Note: the PDK is modified. The flow below ran on IHP SG13G2 with a modified .lib file, in which the cells' delays, pin capacitances and power were randomly rescaled. The results are therefore not those of the original IHP SG13G2. The other PDK files (.lef, .gds, wire RC) are unchanged.

### config.mk
export PLATFORM = ihp-sg13g2
export DESIGN_NAME = row_copy_sched_flat
export DESIGN_NICKNAME = d
export VERILOG_FILES = /design/src/rtl/row_copy_sched_if.sv /design/src/rtl/row_copy_sched.sv /design/src/flat_wrapper.sv
export SDC_FILE = /design/constraint.sdc
export NUM_CORES = 1
export LEC_CHECK = 0
export BUFFER_PORTS_ARGS = -buffer_cell sg13g2_buf_2
export CAP_MARGIN = 5
export CORE_ASPECT_RATIO = 1.25
export CORE_MARGIN = 35
export CORE_UTILIZATION = 55
export CTS_BUF_LIST = sg13g2_buf_4 sg13g2_buf_8
export DETAILED_ROUTE_END_ITERATION = 8
export GPL_TIMING_DRIVEN = 0
export HOLD_SLACK_MARGIN = 0.03
export LIB_FILES = /design/modified/sg13g2_stdcell_typ_1p20V_25C.lib
export PLACE_DENSITY = 0.84
export SETUP_SLACK_MARGIN = 0.4
export SYNTH_ARGS = -nofsm -noshare
export SYNTH_HDL_FRONTEND = slang
export SYNTH_SLANG_ARGS = --single-unit
### constraint.sdc
create_clock -name i_clk -period 1.6 [get_ports i_clk]
set_input_delay 0.16 -clock i_clk [delete_from_list [all_inputs] [get_ports i_clk]]
set_output_delay 0.16 -clock i_clk [all_outputs]
set_load 0.03 [all_outputs]
### src/rtl/row_copy_sched_if.sv
// Handshake and array-view bundle for row_copy_sched: host loader, two copy requesters, and XOUT.
interface row_copy_sched_if #(
  parameter int NROWS = 2,
  parameter int NCOLS = 2,
  parameter int WIDTH = 16,
  parameter int RW    = (NROWS > 1) ? $clog2(NROWS) : 1,
  parameter int CW    = (NCOLS > 1) ? $clog2(NCOLS) : 1
);
  logic                    ld_valid;
  logic [RW-1:0]           ld_row;
  logic [CW-1:0]           ld_col;
  logic signed [WIDTH-1:0] ld_data;
  logic                    ld_ready;

  logic [1:0]              req_valid;
  logic [RW-1:0]           req_src [2];
  logic [RW-1:0]           req_dst [2];
  logic [1:0]              req_ready;
  logic [1:0]              done;
  logic                    busy;

  logic signed [WIDTH-1:0] xout [NROWS][NCOLS];

  modport master (
    output ld_valid, ld_row, ld_col, ld_data,
    output req_valid, req_src, req_dst,
    input  ld_ready, req_ready, done, busy, xout
  );

  modport slave (
    input  ld_valid, ld_row, ld_col, ld_data,
    input  req_valid, req_src, req_dst,
    output ld_ready, req_ready, done, busy, xout
  );
endinterface

### src/rtl/row_copy_sched.sv
// Row-copy sequencer/arbiter over a ROWS x COLS signed register array with a shared element write port.
// Define ROW_COPY_SCHED_FIXED_PRIO_EN to make requester 0 win every tie instead of round-robin.
module row_copy_sched #(
  parameter int NROWS = 2,
  parameter int NCOLS = 2,
  parameter int WIDTH = 16,
  parameter int RW    = (NROWS > 1) ? $clog2(NROWS) : 1,
  parameter int CW    = (NCOLS > 1) ? $clog2(NCOLS) : 1
) (
  input  logic             i_clk,
  input  logic             i_rst_n,
  row_copy_sched_if.slave  bus
);

  typedef enum logic [1:0] {
    S_IDLE = 2'd0,
    S_COPY = 2'd1,
    S_FIN  = 2'd2
  } state_t;

  state_t                  r_state;
  state_t                  w_state_nxt;
  logic [RW-1:0]           r_src;
  logic [RW-1:0]           r_dst;
  logic                    r_owner;
  logic [CW-1:0]           r_col;
  logic signed [WIDTH-1:0] r_mem [NROWS][NCOLS];

  logic                    w_win;
  logic [1:0]              w_grant;
  logic                    w_accept;
  logic                    w_ld_fire;
  logic                    w_ld_ready;
  logic [1:0]              w_done;
  logic                    w_busy;
  logic                    w_last_col;
  logic                    w_src_ok;
  logic                    w_dst_ok;
  logic                    w_copy_we;
  logic signed [WIDTH-1:0] w_src_val;

  // w_win names the requester that takes the port if a request is accepted this cycle.
`ifdef ROW_COPY_SCHED_FIXED_PRIO_EN
  always_comb begin
    w_win = ~bus.req_valid[0];
  end
`else
  logic r_last;

  always_comb begin
    if (&bus.req_valid) begin
      w_win = ~r_last;
    end else begin
      w_win = bus.req_valid[1];
    end
  end

  // Reset value 1 makes requester 0 the favoured side of the first tie.
  always_ff @(posedge i_clk or negedge i_rst_n) begin
    if (!i_rst_n) begin
      r_last <= 1'b1;
    end else if (w_accept) begin
      r_last <= w_win;
    end
  end
`endif

  assign w_last_col = (r_col == CW'(NCOLS - 1));

  always_comb begin
    w_state_nxt = r_state;
    w_grant     = '0;
    w_ld_fire   = 1'b0;
    w_ld_ready  = 1'b0;
    w_done      = '0;
    w_busy      = 1'b0;
    case (r_state)
      S_IDLE: begin
        w_ld_ready = 1'b1;
        if (bus.ld_valid) begin
          w_ld_fire = 1'b1;
        end else if (|bus.req_valid) begin
          w_grant     = w_win ? 2'b10 : 2'b01;
          w_state_nxt = S_COPY;
        end
      end
      S_COPY: begin
        w_busy = 1'b1;
        if (w_last_col) begin
          w_state_nxt = S_FIN;
        end
      end
      S_FIN: begin
        w_busy      = 1'b1;
        w_done      = r_owner ? 2'b10 : 2'b01;
        w_state_nxt = S_IDLE;
      end
      default: begin
        w_state_nxt = S_IDLE;
      end
    endcase
  end

  assign w_accept = |w_grant;

  always_ff @(posedge i_clk or negedge i_rst_n) begin
    if (!i_rst_n) begin
      r_state <= S_IDLE;
      r_src   <= '0;
      r_dst   <= '0;
      r_owner <= 1'b0;
      r_col   <= '0;
    end else begin
      r_state <= w_state_nxt;
      if (w_accept) begin
        r_src   <= bus.req_src[w_win];
        r_dst   <= bus.req_dst[w_win];
        r_owner <= w_win;
        r_col   <= '0;
      end else if (r_state == S_COPY) begin
        r_col <= r_col + 1'b1;
      end
    end
  end

  // Row range checks fall out of the row scan: an index with no matching row never enables a write.
  always_comb begin
    w_src_val = '0;
    w_src_ok  = 1'b0;
    w_dst_ok  = 1'b0;
    for (int unsigned r = 0; r < NROWS; r++) begin
      if (r_src == RW'(r)) begin
        w_src_ok = 1'b1;
        for (int unsigned c = 0; c < NCOLS; c++) begin
          if (r_col == CW'(c)) begin
            w_src_val = r_mem[r][c];
          end
        end
      end
      if (r_dst == RW'(r)) begin
        w_dst_ok = 1'b1;
      end
    end
  end

  assign w_copy_we = (r_state == S_COPY) && w_src_ok && w_dst_ok;

  always_ff @(posedge i_clk or negedge i_rst_n) begin
    if (!i_rst_n) begin
      for (int unsigned r = 0; r < NROWS; r++) begin
        for (int unsigned c = 0; c < NCOLS; c++) begin
          r_mem[r][c] <= '0;
        end
      end
    end else begin
      for (int unsigned r = 0; r < NROWS; r++) begin
        for (int unsigned c = 0; c < NCOLS; c++) begin
          if (w_ld_fire && bus.ld_row == RW'(r) && bus.ld_col == CW'(c)) begin
            r_mem[r][c] <= bus.ld_data;
          end else if (w_copy_we && r_dst == RW'(r) && r_col == CW'(c)) begin
            r_mem[r][c] <= w_src_val;
          end
        end
      end
    end
  end

  assign bus.ld_ready  = w_ld_ready;
  assign bus.req_ready = w_grant;
  assign bus.done      = w_done;
  assign bus.busy      = w_busy;
  assign bus.xout      = r_mem;

endmodule

### src/flat_wrapper.sv
// flat-port wrapper written by rule: the top's interface ports become plain ports
module row_copy_sched_flat 
#(
  parameter int NROWS = 2,
  parameter int NCOLS = 2,
  parameter int WIDTH = 16,
  parameter int RW    = (NROWS > 1) ? $clog2(NROWS) : 1,
  parameter int CW    = (NCOLS > 1) ? $clog2(NCOLS) : 1
)
  (i_clk, i_rst_n, bus_ld_valid, bus_ld_row, bus_ld_col, bus_ld_data, bus_req_valid, bus_req_src, bus_req_dst, bus_ld_ready, bus_req_ready, bus_done, bus_busy, bus_xout);
  row_copy_sched_if #(.NROWS(NROWS), .NCOLS(NCOLS), .WIDTH(WIDTH), .RW(RW), .CW(CW)) bus_i ();
  input  logic i_clk;
  input  logic i_rst_n;
  input wire logic [$bits(bus_i.ld_valid)-1:0] bus_ld_valid;
  input wire logic [$bits(bus_i.ld_row)-1:0] bus_ld_row;
  input wire logic [$bits(bus_i.ld_col)-1:0] bus_ld_col;
  input wire logic [$bits(bus_i.ld_data)-1:0] bus_ld_data;
  input wire logic [$bits(bus_i.req_valid)-1:0] bus_req_valid;
  input wire logic [$bits(bus_i.req_src)-1:0] bus_req_src;
  input wire logic [$bits(bus_i.req_dst)-1:0] bus_req_dst;
  output wire logic [$bits(bus_i.ld_ready)-1:0] bus_ld_ready;
  output wire logic [$bits(bus_i.req_ready)-1:0] bus_req_ready;
  output wire logic [$bits(bus_i.done)-1:0] bus_done;
  output wire logic [$bits(bus_i.busy)-1:0] bus_busy;
  output wire logic [$bits(bus_i.xout)-1:0] bus_xout;
  assign bus_i.ld_valid = bus_ld_valid;
  assign bus_i.ld_row = bus_ld_row;
  assign bus_i.ld_col = bus_ld_col;
  assign bus_i.ld_data = bus_ld_data;
  assign bus_i.req_valid = bus_req_valid;
  assign bus_i.req_src = {>>{bus_req_src}};
  assign bus_i.req_dst = {>>{bus_req_dst}};
  assign bus_ld_ready = bus_i.ld_ready;
  assign bus_req_ready = bus_i.req_ready;
  assign bus_done = bus_i.done;
  assign bus_busy = bus_i.busy;
  assign bus_xout = {>>{bus_i.xout}};
  row_copy_sched #(.NROWS(NROWS), .NCOLS(NCOLS), .WIDTH(WIDTH), .RW(RW), .CW(CW)) u_core (.i_clk(i_clk), .i_rst_n(i_rst_n), .bus(bus_i));
endmodule
### ihp-sg13g2_excerpts/config.mk
# From ihp-sg13g2/config.mk (excerpt)
# A value set with ?= is a default, which the design's own settings replace.
export DONT_USE_CELLS += \
sg13g2_lgcp_1 \
sg13g2_sighold \
sg13g2_slgcp_1 \
sg13g2_dfrbp_2
export CORE_MARGIN ?= 17.5
export PLACE_DENSITY ?= 0.65
export MIN_ROUTING_LAYER    ?= Metal2
export MAX_ROUTING_LAYER    ?= Metal5
### ihp-sg13g2_excerpts/tech.lef
# From ihp-sg13g2/lef/sg13g2_tech.lef (excerpt)
LAYER Metal1
  TYPE ROUTING ;
  DIRECTION HORIZONTAL ;
  PITCH 0.42 ;
  WIDTH 0.16 ;
END Metal1
LAYER Metal2
  TYPE ROUTING ;
  DIRECTION VERTICAL ;
  PITCH 0.48 ;
  WIDTH 0.20 ;
END Metal2
LAYER Metal3
  TYPE ROUTING ;
  DIRECTION HORIZONTAL ;
  PITCH 0.42 ;
  WIDTH 0.20 ;
END Metal3
LAYER Metal4
  TYPE ROUTING ;
  DIRECTION VERTICAL ;
  PITCH 0.48 ;
  WIDTH 0.20 ;
END Metal4
LAYER Metal5
  TYPE ROUTING ;
  DIRECTION HORIZONTAL ;
  PITCH 0.42 ;
  WIDTH 0.20 ;
END Metal5
# From ihp-sg13g2/lef/sg13g2_stdcell.lef (excerpt)
SITE CoreSite
  CLASS CORE ;
  SIZE 0.48 BY 3.78 ;
END CoreSite
### ihp-sg13g2_excerpts/setRC.tcl
# From ihp-sg13g2/setRC.tcl (excerpt)
# Resistance in kohm and capacitance in pF, per um of wire. Final timing uses extracted values instead.
set_layer_rc -layer Metal2 -resistance 2.53519E-03 -capacitance 1.69121E-04
set_layer_rc -layer Metal3 -resistance 1.54329E-03 -capacitance 1.82832E-04
set_layer_rc -layer Metal4 -resistance 6.31424E-04 -capacitance 1.66454E-04
set_layer_rc -layer Metal5 -resistance 6.84051E-04 -capacitance 8.57431E-05
set_wire_rc -signal -resistance 2.07259E-03 -capacitance 1.73072E-04
set_wire_rc -clock -resistance 2.48603E-03 -capacitance 1.44812E-04
### ihp-sg13g2_excerpts/modified/cells.lib
/* modified .lib (not the original values) */
/* Excerpt of the modified library that the flow read. It holds, for a selection of cell families,
   the type with the most instances after synthesis of the first run. It also covers part of the
   worst setup path after layout of the first run. Some of that path's arcs have their delay table,
   with only the index points near the path's slews and loads. Where several tables fit an arc's
   edges, the slowest sets its delay; tables that set no delay on this path are left out. Further
   tables are examples, with their first few index points only. Other cells, attributes and tables
   are omitted. */
/* /design/modified/sg13g2_stdcell_typ_1p20V_25C.lib (modified) */
library (sg13g2_stdcell_typ_1p20V_25C) {
  delay_model : table_lookup;
  capacitive_load_unit (1,pf);
  leakage_power_unit : "1pW";
  time_unit : "1ns";
  voltage_unit : "1V";
  nom_voltage : 1.2;
  power_lut_template (POWER_7x7ds1) {
    variable_1 : input_transition_time;
    variable_2 : total_output_net_capacitance;
  }
  lu_table_template (TIMING_DELAY_7x7ds1) {
    variable_1 : input_net_transition;
    variable_2 : total_output_net_capacitance;
  }
  power_lut_template (passive_POWER_7x1ds1) {
    variable_1 : input_transition_time;
  }
  cell (sg13g2_a22oi_1) {
    area : 10.8486;
    cell_leakage_power : 140.254;
    pin (Y) {
      direction : "output";
      function : "!((A1*A2)+(B1*B2))";
      timing () {
        related_pin : "A1";
        timing_sense : negative_unate;
        timing_type : combinational;
        cell_rise (TIMING_DELAY_7x7ds1) {
          index_1 ("0.0186, 0.0966");
          index_2 ("0.001, 0.0234, 0.039");
          values ( \
            "0.0654311, 0.224515, 0.333647", \
            "0.0992539, 0.264816, 0.374398" \
          );
        }
      }
      internal_power () {
        related_pin : "B2";
        rise_power (POWER_7x7ds1) {
          index_1 ("0.0186, 0.0966, 0.174");
          index_2 ("0.001, 0.0234");
          values ( \
            "0.00326769, 0.00357625", \
            "0.00293329, 0.00329071", \
            "0.00299947, 0.0032662" \
          );
        }
      }
    }
    pin (A1) {
      direction : "input";
      capacitance : 0.00372433;
    }
    pin (A2) {
      direction : "input";
      capacitance : 0.00371483;
    }
    pin (B1) {
      direction : "input";
      capacitance : 0.00364544;
    }
    pin (B2) {
      direction : "input";
      capacitance : 0.00361847;
    }
  }
  cell (sg13g2_and2_1) {
    area : 9.072;
    cell_leakage_power : 99.0792;
    pin (X) {
      direction : "output";
      function : "(A*B)";
      timing () {
        related_pin : "A";
        timing_sense : positive_unate;
        timing_type : combinational;
        cell_rise (TIMING_DELAY_7x7ds1) {
          index_1 ("0.0186, 0.0966, 0.174");
          index_2 ("0.001, 0.0234");
          values ( \
            "0.0477342, 0.097259", \
            "0.0709108, 0.121136", \
            "0.0861199, 0.13694" \
          );
        }
      }
    }
    pin (A) {
      direction : "input";
      capacitance : 0.00233916;
    }
    pin (B) {
      direction : "input";
      capacitance : 0.00233323;
    }
  }
  cell (sg13g2_buf_1) {
    area : 7.2576;
    cell_leakage_power : 119.142;
    pin (X) {
      direction : "output";
      function : "A";
    }
    pin (A) {
      direction : "input";
      capacitance : 0.00278397;
    }
  }
  cell (sg13g2_buf_16) {
    area : 45.36;
    pin (X) {
      direction : "output";
      function : "A";
      timing () {
        related_pin : "A";
        timing_sense : positive_unate;
        timing_type : combinational;
        cell_rise (TIMING_DELAY_7x7ds1) {
          index_1 ("0.0186, 0.0966");
          index_2 ("0.001, 0.3744");
          values ( \
            "0.0610069, 0.141637", \
            "0.102035, 0.183966" \
          );
        }
      }
    }
    pin (A) {
      direction : "input";
      capacitance : 0.0209714;
    }
  }
  cell (sg13g2_dfrbpq_1) {
    area : 48.9888;
    cell_leakage_power : 536.042;
    pin (Q) {
      direction : "output";
      function : "IQ";
    }
    pin (CLK) {
      direction : "input";
      capacitance : 0.00304665;
      internal_power () {
        rise_power (passive_POWER_7x1ds1) {
          index_1 ("0.0186, 0.0966");
          values ( \
            "0.0166807, 0.0160974" \
          );
        }
      }
    }
    pin (D) {
      direction : "input";
      capacitance : 0.00156158;
    }
    pin (RESET_B) {
      direction : "input";
      capacitance : 0.00559533;
    }
    ff (IQ,IQN) {
      clear : "RESET_B'";
      clocked_on : "CLK";
      next_state : "D";
    }
  }
  cell (sg13g2_dfrbpq_2) {
    area : 50.8032;
    pin (Q) {
      direction : "output";
      function : "IQ";
      timing () {
        related_pin : "CLK";
        timing_sense : non_unate;
        timing_type : rising_edge;
        cell_rise (TIMING_DELAY_7x7ds1) {
          index_1 ("0.0186, 0.0966");
          index_2 ("0.001, 0.0468");
          values ( \
            "0.187576, 0.267954", \
            "0.229631, 0.309999" \
          );
        }
      }
    }
    pin (CLK) {
      direction : "input";
      capacitance : 0.00305697;
    }
    pin (D) {
      direction : "input";
      capacitance : 0.00156561;
    }
    pin (RESET_B) {
      direction : "input";
      capacitance : 0.00564379;
    }
    ff (IQ,IQN) {
      clear : "RESET_B'";
      clocked_on : "CLK";
      next_state : "D";
    }
  }
  cell (sg13g2_inv_1) {
    area : 5.4432;
    cell_leakage_power : 44.7323;
    pin (Y) {
      direction : "output";
      function : "!(A)";
      timing () {
        related_pin : "A";
        timing_sense : negative_unate;
        timing_type : combinational;
        cell_rise (TIMING_DELAY_7x7ds1) {
          index_1 ("0.0186, 0.0966");
          index_2 ("0.001, 0.0234, 0.039");
          values ( \
            "0.0152179, 0.0628237, 0.0948214", \
            "0.0294767, 0.0942605, 0.127533" \
          );
        }
      }
    }
    pin (A) {
      direction : "input";
      capacitance : 0.00266673;
    }
  }
  cell (sg13g2_mux2_1) {
    area : 18.144;
    cell_leakage_power : 162.584;
    pin (X) {
      direction : "output";
      function : "(!S*A0)+(S*A1)";
      timing () {
        related_pin : "A0";
        timing_sense : positive_unate;
        timing_type : combinational;
        cell_fall (TIMING_DELAY_7x7ds1) {
          index_1 ("0.0186, 0.0966, 0.174");
          index_2 ("0.001, 0.0234");
          values ( \
            "0.112735, 0.199075", \
            "0.149388, 0.236993", \
            "0.177156, 0.267392" \
          );
        }
      }
      timing () {
        related_pin : "S";
        timing_sense : negative_unate;
        timing_type : combinational;
        when : "(A0 * !A1)";
        cell_fall (TIMING_DELAY_7x7ds1) {
          index_1 ("0.0186, 0.0966, 0.174");
          index_2 ("0.001, 0.0234");
          values ( \
            "0.160784, 0.237433", \
            "0.199511, 0.276077", \
            "0.224189, 0.300617" \
          );
        }
      }
      internal_power () {
        related_pin : "S";
        rise_power (POWER_7x7ds1) {
          index_1 ("0.0186, 0.0966");
          index_2 ("0.001, 0.0234");
          values ( \
            "0.0153397, 0.015983", \
            "0.0151854, 0.015796" \
          );
        }
      }
    }
    pin (A0) {
      direction : "input";
      capacitance : 0.00255811;
    }
    pin (A1) {
      direction : "input";
      capacitance : 0.00265384;
    }
    pin (S) {
      direction : "input";
      capacitance : 0.00464629;
    }
  }
  cell (sg13g2_nand2_1) {
    area : 7.2576;
    cell_leakage_power : 49.5598;
    pin (Y) {
      direction : "output";
      function : "!(A*B)";
    }
    pin (A) {
      direction : "input";
      capacitance : 0.00268391;
    }
    pin (B) {
      direction : "input";
      capacitance : 0.00276965;
    }
  }
  cell (sg13g2_nand2b_2) {
    area : 14.5152;
    pin (Y) {
      direction : "output";
      function : "!(!A_N*B)";
      timing () {
        related_pin : "B";
        timing_sense : negative_unate;
        timing_type : combinational;
        cell_fall (TIMING_DELAY_7x7ds1) {
          index_1 ("0.0186, 0.0966, 0.174");
          index_2 ("0.001, 0.0468");
          values ( \
            "0.0280464, 0.131678", \
            "0.0495194, 0.173784", \
            "0.0614483, 0.21038" \
          );
        }
      }
    }
    pin (A_N) {
      direction : "input";
      capacitance : 0.0020457;
    }
    pin (B) {
      direction : "input";
      capacitance : 0.00522256;
    }
  }
  cell (sg13g2_nor3_2) {
    area : 16.3296;
    cell_leakage_power : 181.996;
    pin (Y) {
      direction : "output";
      function : "!(A+B+C)";
      timing () {
        related_pin : "A";
        timing_sense : negative_unate;
        timing_type : combinational;
        cell_rise (TIMING_DELAY_7x7ds1) {
          index_1 ("0.0186, 0.0966");
          index_2 ("0.001, 0.0468");
          values ( \
            "0.061442, 0.241571", \
            "0.0835036, 0.265646" \
          );
        }
      }
    }
    pin (A) {
      direction : "input";
      capacitance : 0.00512612;
    }
    pin (B) {
      direction : "input";
      capacitance : 0.0051191;
    }
    pin (C) {
      direction : "input";
      capacitance : 0.00495895;
    }
  }
  cell (sg13g2_o21ai_1) {
    area : 9.072;
    cell_leakage_power : 96.2464;
    pin (Y) {
      direction : "output";
      function : "!((A1+A2)*B1)";
      timing () {
        related_pin : "A1";
        timing_sense : negative_unate;
        timing_type : combinational;
        cell_rise (TIMING_DELAY_7x7ds1) {
          index_1 ("0.0186, 0.0966, 0.174");
          index_2 ("0.001, 0.0234");
          values ( \
            "0.0481259, 0.161011", \
            "0.0686508, 0.184343", \
            "0.0819965, 0.204311" \
          );
        }
      }
    }
    pin (A1) {
      direction : "input";
      capacitance : 0.00377614;
    }
    pin (A2) {
      direction : "input";
      capacitance : 0.00374147;
    }
    pin (B1) {
      direction : "input";
      capacitance : 0.00359479;
    }
  }
  cell (sg13g2_or2_1) {
    area : 9.072;
    cell_leakage_power : 80.4265;
    pin (X) {
      direction : "output";
      function : "(A+B)";
      timing () {
        related_pin : "A";
        timing_sense : positive_unate;
        timing_type : combinational;
        cell_rise (TIMING_DELAY_7x7ds1) {
          index_1 ("0.0186, 0.0966, 0.174");
          index_2 ("0.001, 0.0234");
          values ( \
            "0.0411477, 0.0893089", \
            "0.0682772, 0.11682", \
            "0.0857728, 0.134951" \
          );
        }
      }
    }
    pin (A) {
      direction : "input";
      capacitance : 0.00303656;
    }
    pin (B) {
      direction : "input";
      capacitance : 0.00282546;
    }
  }
  cell (sg13g2_xnor2_1) {
    area : 14.5152;
    cell_leakage_power : 247.354;
    pin (Y) {
      direction : "output";
      function : "!(A^B)";
      timing () {
        related_pin : "A";
        timing_sense : non_unate;
        timing_type : combinational;
        cell_rise (TIMING_DELAY_7x7ds1) {
          index_1 ("0.0186, 0.0966, 0.174");
          index_2 ("0.001, 0.0234, 0.039");
          values ( \
            "0.0478686, 0.164045, 0.243185", \
            "0.0721053, 0.192353, 0.271814", \
            "0.0871615, 0.216803, 0.29695" \
          );
        }
      }
    }
    pin (A) {
      direction : "input";
      capacitance : 0.00697102;
    }
    pin (B) {
      direction : "input";
      capacitance : 0.0063095;
    }
  }
}
# results with the modified .lib
== Use of the excerpt's cells after synthesis of the first run ==
Instances and area
  dfrbpq_1: number 71, total area 3478.2 um^2
  mux2_1: number 57, total area 1034.2 um^2
  nand2_1: number 35, total area 254.0 um^2
  a22oi_1: number 32, total area 347.2 um^2
  inv_1: number 20, total area 108.9 um^2
  buf_1: number 10, total area 72.6 um^2
  nor3_2: number 4, total area 65.3 um^2
  o21ai_1: number 3, total area 27.2 um^2
  or2_1: number 2, total area 18.1 um^2
  nand2b_2: number 1, total area 14.5 um^2
  xnor2_1: number 1, total area 14.5 um^2
  and2_1: number 1, total area 9.1 um^2
  other types (12): number 67, total area 789.3 um^2
  total: number 304, total area 6233.1 um^2

== Slew, load and delay along the final worst setup path of the first run ==
Extracted parasitics: loads include the wires, and delays are computed at the effective capacitance, not at the whole load.
Launch
  kind: reg2reg
  clock arrival at the launching flip-flop: 0.3970 ns
Arc by arc
  dfrbpq_2: pins CLK to Q, transitions rise to rise, wire delay to the input 0.0000 ns, slew at the input 0.0404 ns, output load 0.0309 pF, cell delay 0.2516 ns
  buf_1: pins A to X, transitions rise to rise, wire delay to the input 0.0001 ns, slew at the input 0.0825 ns, output load 0.0066 pF, cell delay 0.1018 ns
  nand2b_2: pins B to Y, transitions rise to fall, wire delay to the input 0.0001 ns, slew at the input 0.0411 ns, output load 0.0198 pF, cell delay 0.0790 ns
  nor3_2: pins A to Y, transitions fall to rise, wire delay to the input 0.0003 ns, slew at the input 0.0734 ns, output load 0.0271 pF, cell delay 0.1800 ns
  buf_8: pins A to X, transitions rise to rise, wire delay to the input 0.0006 ns, slew at the input 0.1851 ns, output load 0.0384 pF, cell delay 0.1482 ns
  buf_16: pins A to X, transitions rise to rise, wire delay to the input 0.0008 ns, slew at the input 0.0422 ns, output load 0.0679 pF, cell delay 0.0873 ns
  mux2_1: pins S to X, transitions rise to fall, wire delay to the input 0.0017 ns, slew at the input 0.0335 ns, output load 0.0094 pF, cell delay 0.1969 ns
  mux2_1: pins A0 to X, transitions fall to fall, wire delay to the input 0.0001 ns, slew at the input 0.0611 ns, output load 0.0065 pF, cell delay 0.1540 ns
At the end point
  arrival time: 1.5996 ns
  data required time: 1.8683 ns
  setup slack: 0.2688 ns

# results with the modified .lib
==> metrics.txt, run 1 <==
# TYPE chip_impl_metric gauge
chip_impl_info{name="run_status",value="finished with violations"} 1
chip_impl_info{name="failed_checks",value="fanout limit"} 1
chip_impl_metric{name="grt_max_degree",unit=""} 17
chip_impl_metric{name="tightest_slew",unit="ns"} 0.2953
chip_impl_metric{name="drcViolationCount",unit=""} 0
chip_impl_metric{name="synthesis.area",unit="um^2"} 6234
chip_impl_metric{name="setup_viol",unit=""} 0
chip_impl_metric{name="final_nets",unit=""} 527
chip_impl_metric{name="synth-warning-count",unit=""} 1
chip_impl_metric{name="pwr_density_cell",unit="nW/um^2"} 1386
chip_impl_metric{name="drive_above_1_share",unit=""} 0.3828
chip_impl_info{name="crit_path_launch_type",value="flip-flop"} 1
chip_impl_metric{name="design_area",unit="um^2"} 8949
chip_impl_metric{name="irDropWorstVdd",unit="mV"} 16.54
chip_impl_metric{name="post_drt_wl_per_cell",unit="um"} 39.51
chip_impl_metric{name="routed_wl",unit="um"} 20230
chip_impl_metric{name="htreeDepth",unit=""} 4
chip_impl_metric{name="pre_cts_slack",unit="ns"} -0.07733
chip_impl_metric{name="worst_path_maximum_fanout",unit=""} 8
chip_impl_metric{name="number_of_buffers_created_by_cts",unit=""} 17
chip_impl_info{name="critPathCaptureType",value="flip-flop"} 1
chip_impl_metric{name="core",unit="um^2"} 10780
chip_impl_metric{name="initial_antenna_violation_count",unit=""} 0
chip_impl_metric{name="timing.hold.ws",unit="ns"} 0.08632
chip_impl_metric{name="worst-endpoint-arrival",unit="ns"} 1.60
chip_impl_metric{name="drtPass1Iterations",unit=""} 4
chip_impl_metric{name="final-hold-violation-count",unit=""} 0
chip_impl_metric{name="die-area",unit="um^2"} 31230
chip_impl_metric{name="die_width",unit="um"} 165.2
chip_impl_metric{name="layoutNonFillerInstCount",unit=""} 512
chip_impl_metric{name="vias_in_the_first_global_route",unit=""} 3283
chip_impl_metric{name="dr.first_iter.drc_count",unit=""} 226
chip_impl_metric{name="grt_usage",unit=""} 0.07833
chip_impl_metric{name="fanout_violations",unit=""} 1
chip_impl_metric{name="number_of_well_taps",unit=""} 0
chip_impl_metric{name="synth_cell_types",unit=""} 24
chip_impl_metric{name="dpl-instance-area",unit="um^2"} 7341
chip_impl_info{name="critical-path-top-delay-family",value="multiplexers"} 1
chip_impl_metric{name="power_leakage",unit="nW"} 204.6
chip_impl_metric{name="crit_path_max_incr_delay",unit="ns"} 0.25
chip_impl_metric{name="fmax",unit="MHz"} 751.2
chip_impl_metric{name="half_perimeter_wire_length_after_detailed_placement",unit="um"} 13170
chip_impl_metric{name="post_synth_inst_count",unit=""} 304
chip_impl_metric{name="synth-seq-area-share",unit=""} 0.5580
chip_impl_metric{name="die_height",unit="um"} 189.0
chip_impl_metric{name="avgViaCountPerCell",unit=""} 6.865
chip_impl_metric{name="synth.avg_cell_area",unit="um^2"} 20.51
chip_impl_info{name="ys_dominant_reg_cell",value="sg13g2_dfrbpq_1"} 1
chip_impl_metric{name="num_vias",unit=""} 3515
chip_impl_metric{name="finalPower",unit="mW"} 12.40
chip_impl_info{name="slowest_stage",value="sg13g2_dfrbpq_2"} 1
chip_impl_metric{name="worst-path-buf-inv",unit=""} 3
chip_impl_metric{name="antenna_left",unit=""} 0
chip_impl_metric{name="antenna_diode_count",unit=""} 0
chip_impl_info{name="root_buffer",value="sg13g2_buf_4"} 1
chip_impl_metric{name="slew_headroom",unit=""} 0.8822
chip_impl_info{name="critical_path_cell_by_cell",value="buf_1 -> nand2b_2 -> nor3_2 -> buf_8 -> buf_16 -> mux2_1 -> mux2_1"} 1
chip_impl_info{name="grt_setup_unrepaired",value="yes"} 1
chip_impl_metric{name="cap_violations",unit=""} 0
chip_impl_metric{name="clk-insertion-delay-late",unit="ns"} 0.40
chip_impl_metric{name="cts.reportedPaths.clkPinSlew",unit="ns"} 0.04
chip_impl_metric{name="final-max-slew-violation-count",unit=""} 0
chip_impl_metric{name="initial_core_util",unit=""} 0.5785
chip_impl_metric{name="dp.cells",unit=""} 427
chip_impl_metric{name="areaGrowthSynthToFinish",unit="%"} 43.54
chip_impl_metric{name="finalClockSkew",unit="ns"} 0.005378
chip_impl_metric{name="io-pin-count",unit=""} 97
chip_impl_info{name="netlist.top_cell.by_area",value="sg13g2_dfrbpq_1"} 1
chip_impl_info{name="critPathKind",value="reg2reg"} 1
chip_impl_info{name="clock_tree_from_tritoncts",value="done"} 1
chip_impl_metric{name="clock_tree.buffer_depth",unit=""} 2
chip_impl_info{name="hp-class",value="in2reg"} 1
chip_impl_metric{name="floorplan.rows",unit=""} 30
chip_impl_metric{name="timing.final.ws_setup",unit="ns"} 0.2688
chip_impl_metric{name="timing.final.crit_period",unit="ns"} 1.331
chip_impl_metric{name="layout_worst_path_cycle_share",unit=""} 0.8320
chip_impl_info{name="critical_path.most_common_cell",value="sg13g2_mux2_1"} 1
chip_impl_metric{name="synth-seq-cells",unit=""} 71
chip_impl_metric{name="gpl.final_weighted_congestion",unit=""} 0.5728
chip_impl_metric{name="postSynthNetCount",unit=""} 331
chip_impl_metric{name="synth_top_area_frac",unit=""} 0.5580
chip_impl_metric{name="grt_first_pass_wirelength",unit="um"} 26190
chip_impl_metric{name="gr-total-overflow",unit=""} 0
chip_impl_info{name="ys_top_cells_by_area",value="sg13g2_dfrbpq_1, sg13g2_mux2_1, sg13g2_a22oi_1"} 1
chip_impl_metric{name="port_buffers",unit=""} 96
chip_impl_metric{name="worst_ep_required_time",unit="ns"} 1.87
chip_impl_metric{name="cts.sinks",unit=""} 71
synthesized netlist by cell type (3+ instances only):
| cell type | n |
|---|---|
| sg13g2_a21oi_1 | 32 |
| sg13g2_a22oi_1 | 32 |
| sg13g2_buf_1 | 10 |
| sg13g2_buf_2 | 6 |
| sg13g2_dfrbpq_1 | 71 |
| sg13g2_inv_1 | 20 |
| sg13g2_mux2_1 | 57 |
| sg13g2_mux2_2 | 11 |
| sg13g2_nand2_1 | 35 |
| sg13g2_nand2b_1 | 3 |
| sg13g2_nor2_1 | 4 |
| sg13g2_nor3_2 | 4 |
| sg13g2_o21ai_1 | 3 |
worst reg2reg max path, stage delays in order (launching register included):
cell,delay [ns]
sg13g2_dfrbpq_2,0.25
sg13g2_buf_1,0.10
sg13g2_nand2b_2,0.08
sg13g2_nor3_2,0.18
sg13g2_buf_8,0.15
sg13g2_buf_16,0.09
sg13g2_mux2_1,0.20
sg13g2_mux2_1,0.15
per-stage QoR:
stage | TNS, ns | util
floorplan | 0 | -
global placement | 0 | 0.6630
detailed placement | -0.8734 | 0.6811
CTS | 0 | 0.7823
global route | 0 | 0.8303
finish | 0 | 0.8303
routing by layer:
layer | track usage | up-vias | routed length (um)
Metal5 | 0 | - | 15
Metal2 | 0.1973 | 1719 | 10180
Metal4 | 0.003354 | 2 | 1690
Metal1 | - | 1545 | -
Metal3 | 0.1197 | 249 | 8344
where the power goes:
group	switching, mW	internal, mW	total [mW]
Combinational	1.97	2.62	4.59
Clock	0.572	1.30	1.87
Sequential	0.520	5.42	5.94
kinds of logic (layout without fill, tap and decap cells):
group	count (synthesis)	after routing	synth area share
xor+xnor	1	1	0.002329
compound gates	69	69	0.1107
flops	71	71	0.5580
mux	68	68	0.2011
simple gates	57	57	0.08238
buf+inv	38	246	0.04541
timing repair:
| action | in CTS | in global routing |
|---|---|---|
| endpoints found under the setup margin | 65 | 68 |
| endpoints found under the hold margin | 64 | 0 |
| hold buffers | 16 | 0 |
| gates resized for setup | 52 | 51 |
| setup buffers | 16 | 22 |
| pin swaps | 8 | 12 |
layout make-up:
cell class	instances	area [um^2]
plain buffers	18	313.9
clock buffers	17	391.9
clock inverters	14	76.20
fillers	345	1829
inverters	20	108.9
multi-input cells	195	2551
flip-flops and latches	71	3484
repair buffers	177	2023
cells in the final DEF, fill, tap and decap left out:
| cell type | instances |
|---|---|
| sg13g2_nor2b_2 | 1 |
| sg13g2_nor3_2 | 5 |
| sg13g2_nand2_2 | 4 |
| sg13g2_a21oi_2 | 6 |
| sg13g2_xnor2_1 | 1 |
| sg13g2_or2_1 | 2 |
| sg13g2_nand2_1 | 31 |
| sg13g2_mux2_2 | 11 |
| sg13g2_a22oi_1 | 32 |
| sg13g2_buf_1 | 40 |
| sg13g2_a21o_1 | 2 |
| sg13g2_nand2b_1 | 2 |
| sg13g2_a21oi_1 | 26 |
| sg13g2_nor2_2 | 6 |
| sg13g2_nor4_2 | 2 |
| sg13g2_buf_16 | 3 |
| sg13g2_nand3b_1 | 1 |
| sg13g2_nand2b_2 | 2 |
| sg13g2_and2_1 | 1 |
| sg13g2_mux2_1 | 57 |
| sg13g2_buf_2 | 103 |
| sg13g2_dlygate4sd3_1 | 16 |
| sg13g2_dfrbpq_1 | 68 |
| sg13g2_dfrbpq_2 | 3 |
| sg13g2_inv_1 | 34 |
| sg13g2_buf_8 | 42 |
| sg13g2_buf_4 | 8 |
| sg13g2_o21ai_1 | 3 |
flip-flops by register name, summed over array words and instances, names as in the netlist:
register         cells
u_core.r_col         1
u_core.r_state       2
u_core.r_src         1
u_core.r_dst         1
u_core.bus.xout     64
u_core.r_last        1
u_core.r_owner       1
worst paths after layout:
path / startpoint / to / slack, ns / depth (start not counted)
worst max-delay path: u_core.r_state[0] / u_core.bus.xout[29] / 0.27 / 7
worst min-delay path: bus_req_src[1] / u_core.r_src / 0.09 / 3
worst max register to register: u_core.r_state[0] / u_core.bus.xout[29] / 0.27 / 7
worst min register to register: u_core.bus.xout[35] / u_core.bus.xout[35] / 0.37 / 2
max in group asynchronous: i_rst_n / u_core.bus.xout[39] / 0.75 / 4
min in group asynchronous: i_rst_n / u_core.bus.xout[60] / 0.36 / 3
(Power assumes the default switching activity.)
==> run 2: changes to the inputs <==
--- a/config.mk
+++ b/config.mk
@@ -9,13 +9,13 @@
 export CAP_MARGIN = 5
 export CORE_ASPECT_RATIO = 1.25
 export CORE_MARGIN = 35
-export CORE_UTILIZATION = 55
+export CORE_UTILIZATION = 49
 export CTS_BUF_LIST = sg13g2_buf_4 sg13g2_buf_8
 export DETAILED_ROUTE_END_ITERATION = 8
 export GPL_TIMING_DRIVEN = 0
 export HOLD_SLACK_MARGIN = 0.03
 export LIB_FILES = /design/modified/sg13g2_stdcell_typ_1p20V_25C.lib
-export PLACE_DENSITY = 0.84
+export PLACE_DENSITY = 0.79
 export SETUP_SLACK_MARGIN = 0.4
 export SYNTH_ARGS = -nofsm -noshare
 export SYNTH_HDL_FRONTEND = slang
==> constraint.sdc (replaced) <==
create_clock -name i_clk -period 1.21 [get_ports i_clk]
set_input_delay 0.121 -clock i_clk [delete_from_list [all_inputs] [get_ports i_clk]]
set_output_delay 0.121 -clock i_clk [all_outputs]
set_load 0.03 [all_outputs]
# results with the modified .lib
==> metrics.txt, run 2 (synthesis results as in run 1) <==
# TYPE chip_impl_metric gauge
chip_impl_info{name="run_status",value="finished with violations"} 1
chip_impl_info{name="failed_checks",value="fanout limit, setup timing"} 1
chip_impl_metric{name="dp.cells",unit=""} 426
chip_impl_metric{name="num_vias",unit=""} 4382
chip_impl_metric{name="antenna_left",unit=""} 0
chip_impl_metric{name="htreeDepth",unit=""} 4
chip_impl_metric{name="worst_path_maximum_fanout",unit=""} 8
chip_impl_metric{name="half_perimeter_wire_length_after_detailed_placement",unit="um"} 13130
chip_impl_metric{name="wl_metal4",unit="um"} 4281
chip_impl_metric{name="initial_antenna_violation_count",unit=""} 0
chip_impl_metric{name="cap_violations",unit=""} 0
chip_impl_metric{name="drcViolationCount",unit=""} 0
chip_impl_metric{name="layoutNonFillerInstCount",unit=""} 604
chip_impl_metric{name="initial_core_util",unit=""} 0.5113
chip_impl_metric{name="drtPass1Iterations",unit=""} 5
chip_impl_metric{name="antenna_diode_count",unit=""} 0
chip_impl_metric{name="cts.reportedPaths.clkPinSlew",unit="ns"} 0.04
chip_impl_metric{name="metal3RoutedLength",unit="um"} 11810
chip_impl_info{name="critical_path.most_common_cell",value="sg13g2_mux2_1"} 1
chip_impl_metric{name="grt_max_degree",unit=""} 17
chip_impl_metric{name="drive_above_1_share",unit=""} 0.5116
chip_impl_metric{name="totalNegativeSetupSlack",unit="ns"} -8.647
chip_impl_info{name="grt_setup_unrepaired",value="yes"} 1
chip_impl_metric{name="number_of_buffers_created_by_cts",unit=""} 17
chip_impl_metric{name="slew_headroom",unit=""} 0.8748
chip_impl_metric{name="cts.sinks",unit=""} 71
chip_impl_metric{name="worst-path-buf-inv",unit=""} 2
chip_impl_metric{name="final-max-slew-violation-count",unit=""} 0
chip_impl_metric{name="number_of_flip_flops_in_the_largest_register",unit=""} 64
chip_impl_info{name="critPathCaptureType",value="flip-flop"} 1
chip_impl_metric{name="tightest_slew",unit="ns"} 0.3139
chip_impl_info{name="crit_path_launch_type",value="flip-flop"} 1
chip_impl_metric{name="pre_cts_slack",unit="ns"} -0.4940
chip_impl_metric{name="routed_wl",unit="um"} 29410
chip_impl_metric{name="die-area",unit="um^2"} 33510
chip_impl_metric{name="timing.final.crit_period",unit="ns"} 1.461
chip_impl_info{name="root_buffer",value="sg13g2_buf_4"} 1
chip_impl_metric{name="clk-insertion-delay-late",unit="ns"} 0.42
chip_impl_metric{name="die_width",unit="um"} 170.9
chip_impl_metric{name="vias_in_the_first_global_route",unit=""} 3992
chip_impl_metric{name="floorplan.rows",unit=""} 32
chip_impl_metric{name="power_leakage",unit="nW"} 234.4
chip_impl_info{name="slowest_stage",value="sg13g2_dfrbpq_2"} 1
chip_impl_metric{name="layout_worst_path_cycle_share",unit=""} 1.207
chip_impl_metric{name="gr-total-overflow",unit=""} 0
chip_impl_metric{name="pwr_density_cell",unit="nW/um^2"} 1884
chip_impl_metric{name="number_of_well_taps",unit=""} 0
chip_impl_info{name="critPathKind",value="reg2reg"} 1
chip_impl_metric{name="dpl-instance-area",unit="um^2"} 7590
chip_impl_info{name="critical_path_cell_by_cell",value="nand2b_2 -> nor3_2 -> buf_8 -> buf_16 -> mux2_1 -> mux2_1"} 1
chip_impl_metric{name="worst-endpoint-arrival",unit="ns"} 1.72
chip_impl_info{name="layout_common_cells",value="sg13g2_buf_8, sg13g2_buf_1, sg13g2_dfrbpq_2, sg13g2_mux2_1, sg13g2_buf_2"} 1
chip_impl_metric{name="dr.first_iter.drc_count",unit=""} 450
chip_impl_metric{name="grt_first_pass_wirelength",unit="um"} 35360
chip_impl_metric{name="fanout_violations",unit=""} 1
chip_impl_metric{name="timing.final.ws_setup",unit="ns"} -0.2510
chip_impl_metric{name="port_buffers",unit=""} 96
chip_impl_metric{name="areaGrowthSynthToFinish",unit="%"} 80.53
chip_impl_metric{name="core",unit="um^2"} 12190
chip_impl_metric{name="clock_tree.buffer_depth",unit=""} 2
chip_impl_metric{name="crit_path_max_incr_delay",unit="ns"} 0.26
chip_impl_metric{name="finalClockSkew",unit="ns"} 0.01195
chip_impl_metric{name="irDropWorstVdd",unit="mV"} 16.84
chip_impl_metric{name="fmax",unit="MHz"} 684.4
chip_impl_info{name="critical-path-top-delay-family",value="multiplexers"} 1
chip_impl_metric{name="grt_usage",unit=""} 0.09913
chip_impl_metric{name="gpl.final_weighted_congestion",unit=""} 0.5579
chip_impl_metric{name="num-fill-cells",unit=""} 226
chip_impl_metric{name="worst_ep_required_time",unit="ns"} 1.47
chip_impl_metric{name="die_height",unit="um"} 196.1
chip_impl_info{name="hp-class",value="in2reg"} 1
chip_impl_metric{name="timing.hold.ws",unit="ns"} 0.04034
chip_impl_metric{name="detail_route.wirelength.metal2",unit="um"} 13220
chip_impl_info{name="layout_commonest_cell",value="sg13g2_buf_8"} 1
chip_impl_info{name="top_layer_used",value="Metal5"} 1
chip_impl_metric{name="io-pin-count",unit=""} 97
chip_impl_metric{name="post_drt_wl_per_cell",unit="um"} 48.70
chip_impl_metric{name="design_area",unit="um^2"} 11250
chip_impl_metric{name="setup_viol",unit=""} 69
chip_impl_info{name="clock_tree_from_tritoncts",value="done"} 1
chip_impl_metric{name="final-hold-violation-count",unit=""} 0
chip_impl_metric{name="avgViaCountPerCell",unit=""} 7.255
chip_impl_metric{name="final_nets",unit=""} 618
run 2: cell count changes in the layout (fill, tap and decap cells not counted), moves of 5 or more:
| cell | before | now |
|---|---|---|
| sg13g2_a21oi_1 | 26 | 2 |
| sg13g2_a21oi_2 | 6 | 30 |
| sg13g2_buf_16 | 3 | 10 |
| sg13g2_buf_1 | 40 | 101 |
| sg13g2_dfrbpq_1 | 68 | 4 |
| sg13g2_buf_2 | 103 | 49 |
| sg13g2_dlygate4sd3_1 | 16 | 21 |
| sg13g2_buf_8 | 42 | 115 |
| sg13g2_dfrbpq_2 | 3 | 67 |
run 2: per-stage QoR:
step	utilization	power (mW)
after floorplan	-	11.07
after global placement	0.6070	12.84
after detailed placement	0.6225	13.04
after CTS	0.8836	19.69
after global routing	0.9231	21.61
final	0.9231	21.21
run 2: worst register-to-register path: stages, from the launching register on:
cell	delay (ns)
sg13g2_dfrbpq_2	0.26
sg13g2_nand2b_2	0.17
sg13g2_nor3_2	0.21
sg13g2_buf_8	0.16
sg13g2_buf_16	0.09
sg13g2_mux2_1	0.22
sg13g2_mux2_1	0.21
run 2: final cells by class:
type / instances / area [um^2] / area share
Buffer: 18 / 391.9 / 0.03482
Clock buffer: 17 / 391.9 / 0.03482
Clock inverter: 15 / 81.65 / 0.007255
Inverter: 20 / 108.9 / 0.009673
Multi-Input combinational cell: 195 / 2676 / 0.2378
Sequential cell: 71 / 3600 / 0.3198
Timing Repair Buffer: 268 / 4004 / 0.3558
run 2: where the power goes:
group / switching, mW / internal (mW)
logic: 3.67 / 6.57
registers: 0.852 / 7.46
clock network: 0.921 / 1.73
total: 5.44 / 15.8
run 2: final timing paths:
| kind | from | end | slack (ns) | depth (start not counted) |
|---|---|---|---|---|
| worst max-delay path | u_core.r_state[1] | u_core.bus.xout[60] | -0.25 | 6 |
| worst min-delay path | bus_req_valid[1] | u_core.r_state[0] | 0.04 | 4 |
| worst max register to register | u_core.r_state[1] | u_core.bus.xout[60] | -0.25 | 6 |
| worst min register to register | u_core.r_dst | u_core.r_dst | 0.38 | 1 |
| max in group asynchronous | i_rst_n | u_core.bus.xout[28] | 0.37 | 4 |
| min in group asynchronous | i_rst_n | u_core.bus.xout[36] | 0.37 | 3 |
run 2: per-layer routing:
| metal | GRT usage | vias up |
|---|---|---|
| Metal1 | - | 1728 |
| Metal4 | 0.01458 | 17 |
| Metal5 | 0 | - |
| Metal2 | 0.2460 | 2146 |
| Metal3 | 0.1468 | 491 |
run 2: timing repair:
item / in CTS / in global routing
setup buffers: 93 / 32
pin swaps: 27 / 31
hold endpoints to repair: 68 / 3
resized for setup: 283 / 42
hold buffers: 20 / 1
endpoints found under the setup margin: 138 / 163
==> run 3: changes to the inputs <==
--- a/config.mk
+++ b/config.mk
@@ -7,7 +7,6 @@
 export LEC_CHECK = 0
 export BUFFER_PORTS_ARGS = -buffer_cell sg13g2_buf_2
 export CAP_MARGIN = 5
-export CORE_ASPECT_RATIO = 1.25
 export CORE_MARGIN = 35
 export CORE_UTILIZATION = 49
 export CTS_BUF_LIST = sg13g2_buf_4 sg13g2_buf_8
# results with the modified .lib
==> metrics.txt, run 3 (synthesis results as in run 1) <==
# TYPE chip_impl_metric gauge
chip_impl_info{name="run_status",value="finished with violations"} 1
chip_impl_info{name="failed_checks",value="fanout limit, setup timing"} 1
chip_impl_metric{name="fanout_violations",unit=""} 1
chip_impl_metric{name="pwr_density_cell",unit="nW/um^2"} 1874
chip_impl_metric{name="setup_viol",unit=""} 69
chip_impl_info{name="hp-class",value="in2reg"} 1
chip_impl_info{name="critPathCaptureType",value="flip-flop"} 1
chip_impl_metric{name="final-max-slew-violation-count",unit=""} 0
chip_impl_info{name="layout_common_cells",value="sg13g2_buf_8, sg13g2_buf_1, sg13g2_dfrbpq_2, sg13g2_mux2_1, sg13g2_buf_2"} 1
chip_impl_metric{name="metal3RoutedLength",unit="um"} 11080
chip_impl_metric{name="finalPower",unit="mW"} 21.32
chip_impl_metric{name="grt_first_pass_wirelength",unit="um"} 35280
chip_impl_metric{name="port_buffers",unit=""} 96
chip_impl_metric{name="timing.final.crit_period",unit="ns"} 1.512
chip_impl_info{name="terminus_of_the_critical_flop_to_flop_path",value="u_core.bus.xout[44]"} 1
chip_impl_metric{name="totalNegativeSetupSlack",unit="ns"} -9.425
chip_impl_metric{name="timing.final.ws_setup",unit="ns"} -0.3020
chip_impl_metric{name="clk-insertion-delay-late",unit="ns"} 0.41
chip_impl_metric{name="die_height",unit="um"} 182.8
chip_impl_metric{name="areaGrowthSynthToFinish",unit="%"} 82.51
chip_impl_info{name="root_buffer",value="sg13g2_buf_4"} 1
chip_impl_info{name="layout_commonest_cell",value="sg13g2_buf_8"} 1
chip_impl_info{name="crit_path_start",value="u_core.r_state[1]"} 1
chip_impl_metric{name="detail_route.wirelength.metal2",unit="um"} 13570
chip_impl_metric{name="antenna_diode_count",unit=""} 0
chip_impl_metric{name="final_nets",unit=""} 625
chip_impl_metric{name="number_of_flip_flops_in_the_largest_register",unit=""} 64
chip_impl_metric{name="num_vias",unit=""} 4415
chip_impl_metric{name="number_of_buffers_created_by_cts",unit=""} 17
chip_impl_metric{name="half_perimeter_wire_length_after_detailed_placement",unit="um"} 13040
chip_impl_metric{name="gr-total-overflow",unit=""} 0
chip_impl_info{name="clock_tree_from_tritoncts",value="done"} 1
chip_impl_metric{name="ff_latch_area",unit="um^2"} 3600
chip_impl_metric{name="io-pin-count",unit=""} 97
chip_impl_metric{name="tightest_slew",unit="ns"} 0.3346
chip_impl_metric{name="dpl-instance-area",unit="um^2"} 7590
chip_impl_metric{name="gpl.final_weighted_congestion",unit=""} 0.5535
chip_impl_metric{name="power_leakage",unit="nW"} 235.0
chip_impl_metric{name="cts.reportedPaths.clkPinSlew",unit="ns"} 0.04
chip_impl_metric{name="core",unit="um^2"} 12310
chip_impl_metric{name="routed_wl",unit="um"} 28340
chip_impl_metric{name="grt_max_degree",unit=""} 17
chip_impl_metric{name="initial_core_util",unit=""} 0.5063
chip_impl_metric{name="design_area",unit="um^2"} 11380
chip_impl_metric{name="layout_worst_path_cycle_share",unit=""} 1.250
chip_impl_metric{name="number_of_cells_traversed_by_the_worst_register_to_register_path",unit=""} 7
chip_impl_metric{name="num-fill-cells",unit=""} 233
chip_impl_metric{name="htreeDepth",unit=""} 4
chip_impl_metric{name="antenna_left",unit=""} 0
chip_impl_metric{name="drive_above_1_share",unit=""} 0.5254
chip_impl_metric{name="die_width",unit="um"} 182.8
chip_impl_metric{name="drtPass1Iterations",unit=""} 4
chip_impl_metric{name="dr.first_iter.drc_count",unit=""} 478
chip_impl_info{name="grt_setup_unrepaired",value="yes"} 1
chip_impl_metric{name="irDropWorstVdd",unit="mV"} 22.12
chip_impl_metric{name="worst_path_maximum_fanout",unit=""} 6
chip_impl_metric{name="fmax",unit="MHz"} 661.4
chip_impl_metric{name="floorplan.rows",unit=""} 29
chip_impl_metric{name="initial_antenna_violation_count",unit=""} 0
chip_impl_metric{name="number_of_well_taps",unit=""} 0
chip_impl_metric{name="clock_tree.buffer_depth",unit=""} 2
chip_impl_metric{name="worst_ep_required_time",unit="ns"} 1.41
chip_impl_metric{name="drcViolationCount",unit=""} 0
chip_impl_metric{name="vias_in_the_first_global_route",unit=""} 4024
chip_impl_metric{name="wl_metal4",unit="um"} 3662
chip_impl_metric{name="final-hold-violation-count",unit=""} 0
chip_impl_metric{name="slew_headroom",unit=""} 0.8665
chip_impl_metric{name="ff2ff_setup_slack",unit="ns"} -0.30
chip_impl_info{name="endpoint",value="u_core.bus.xout[44]"} 1
chip_impl_metric{name="die-area",unit="um^2"} 33410
chip_impl_metric{name="cap_violations",unit=""} 0
chip_impl_info{name="worst_r2r_startpoint",value="u_core.r_state[1]"} 1
chip_impl_metric{name="grt_usage",unit=""} 0.09778
chip_impl_metric{name="avgViaCountPerCell",unit=""} 7.226
chip_impl_info{name="critPathKind",value="reg2reg"} 1
chip_impl_info{name="crit_path_launch_type",value="flip-flop"} 1
chip_impl_metric{name="worst-endpoint-arrival",unit="ns"} 1.72
chip_impl_metric{name="post_drt_wl_per_cell",unit="um"} 46.38
chip_impl_metric{name="cts.sinks",unit=""} 71
chip_impl_metric{name="multiInputGateArea",unit="um^2"} 2736
chip_impl_metric{name="finalClockSkew",unit="ns"} 0.007764
-- run 3: worst min-delay path by stage --
stage | start | to | cells after the start
after floorplan | i_rst_n | u_core.bus.xout[0] | 0
after global placement | u_core.r_col | u_core.r_state[0] | 1
after detailed placement | u_core.r_col | u_core.r_state[0] | 1
after CTS | bus_req_valid[1] | u_core.r_col | 4
after global routing | bus_req_valid[1] | u_core.r_last | 4
final | bus_req_valid[1] | u_core.r_last | 4
-- run 3: routing by layer --
layer / vias up / share of wire / track usage
Metal5: - / 0.00081 / 0
Metal4: 6 / 0.13 / 0.01574
Metal3: 472 / 0.39 / 0.1381
Metal2: 2188 / 0.48 / 0.2508
Metal1: 1749 / - / -
-- run 3: report_power, final --
part           switching [mW]  total [mW]  internal [mW]
clock network           0.892        2.62           1.73
registers               0.829        8.29           7.46
logic                    3.64        10.4           6.77
-- run 3: what timing repair did --
item	CTS	global route
setup endpoints to repair	146	154
setup buffers	92	41
resized for setup	301	34
pin swaps	28	26
hold endpoints to repair	68	1
gates cloned	0	0
hold buffers	19	1
-- run 3: layout make-up --
| type | instances | area share |
|---|---|---|
| multi-input combinational | 195 | 0.2405 |
| clock inverter | 15 | 0.007176 |
| timing repair buffer | 275 | 0.3554 |
| sequential | 71 | 0.3164 |
| clock buffer | 17 | 0.03444 |
| buffer | 18 | 0.03652 |
| inverter | 20 | 0.009568 |
-- run 3: per-stage QoR --
stage / util / worst slack [ns] / hold WS [ns] / instances
final: 0.9241 / -0.3020 / 0.1123 / 611
after global routing: 0.9241 / -0.3089 / 0.1044 / 611
after CTS: 0.8834 / -0.03448 / 0.005857 / 569
after detailed placement: 0.6164 / -0.4929 / 0.3209 / 426
after global placement: 0.6011 / -0.2372 / 0.3211 / 400
after floorplan: - / 0.01707 / 0.2296 / 304
-- run 3: critical path, stage by stage, from the launching register on --
cell and delay (ns):
sg13g2_dfrbpq_2 0.26, sg13g2_buf_8 0.11, sg13g2_buf_1 0.09, sg13g2_nor4_2 0.26
sg13g2_buf_2 0.21, sg13g2_buf_8 0.12, sg13g2_a21oi_2 0.05, sg13g2_a22oi_1 0.22
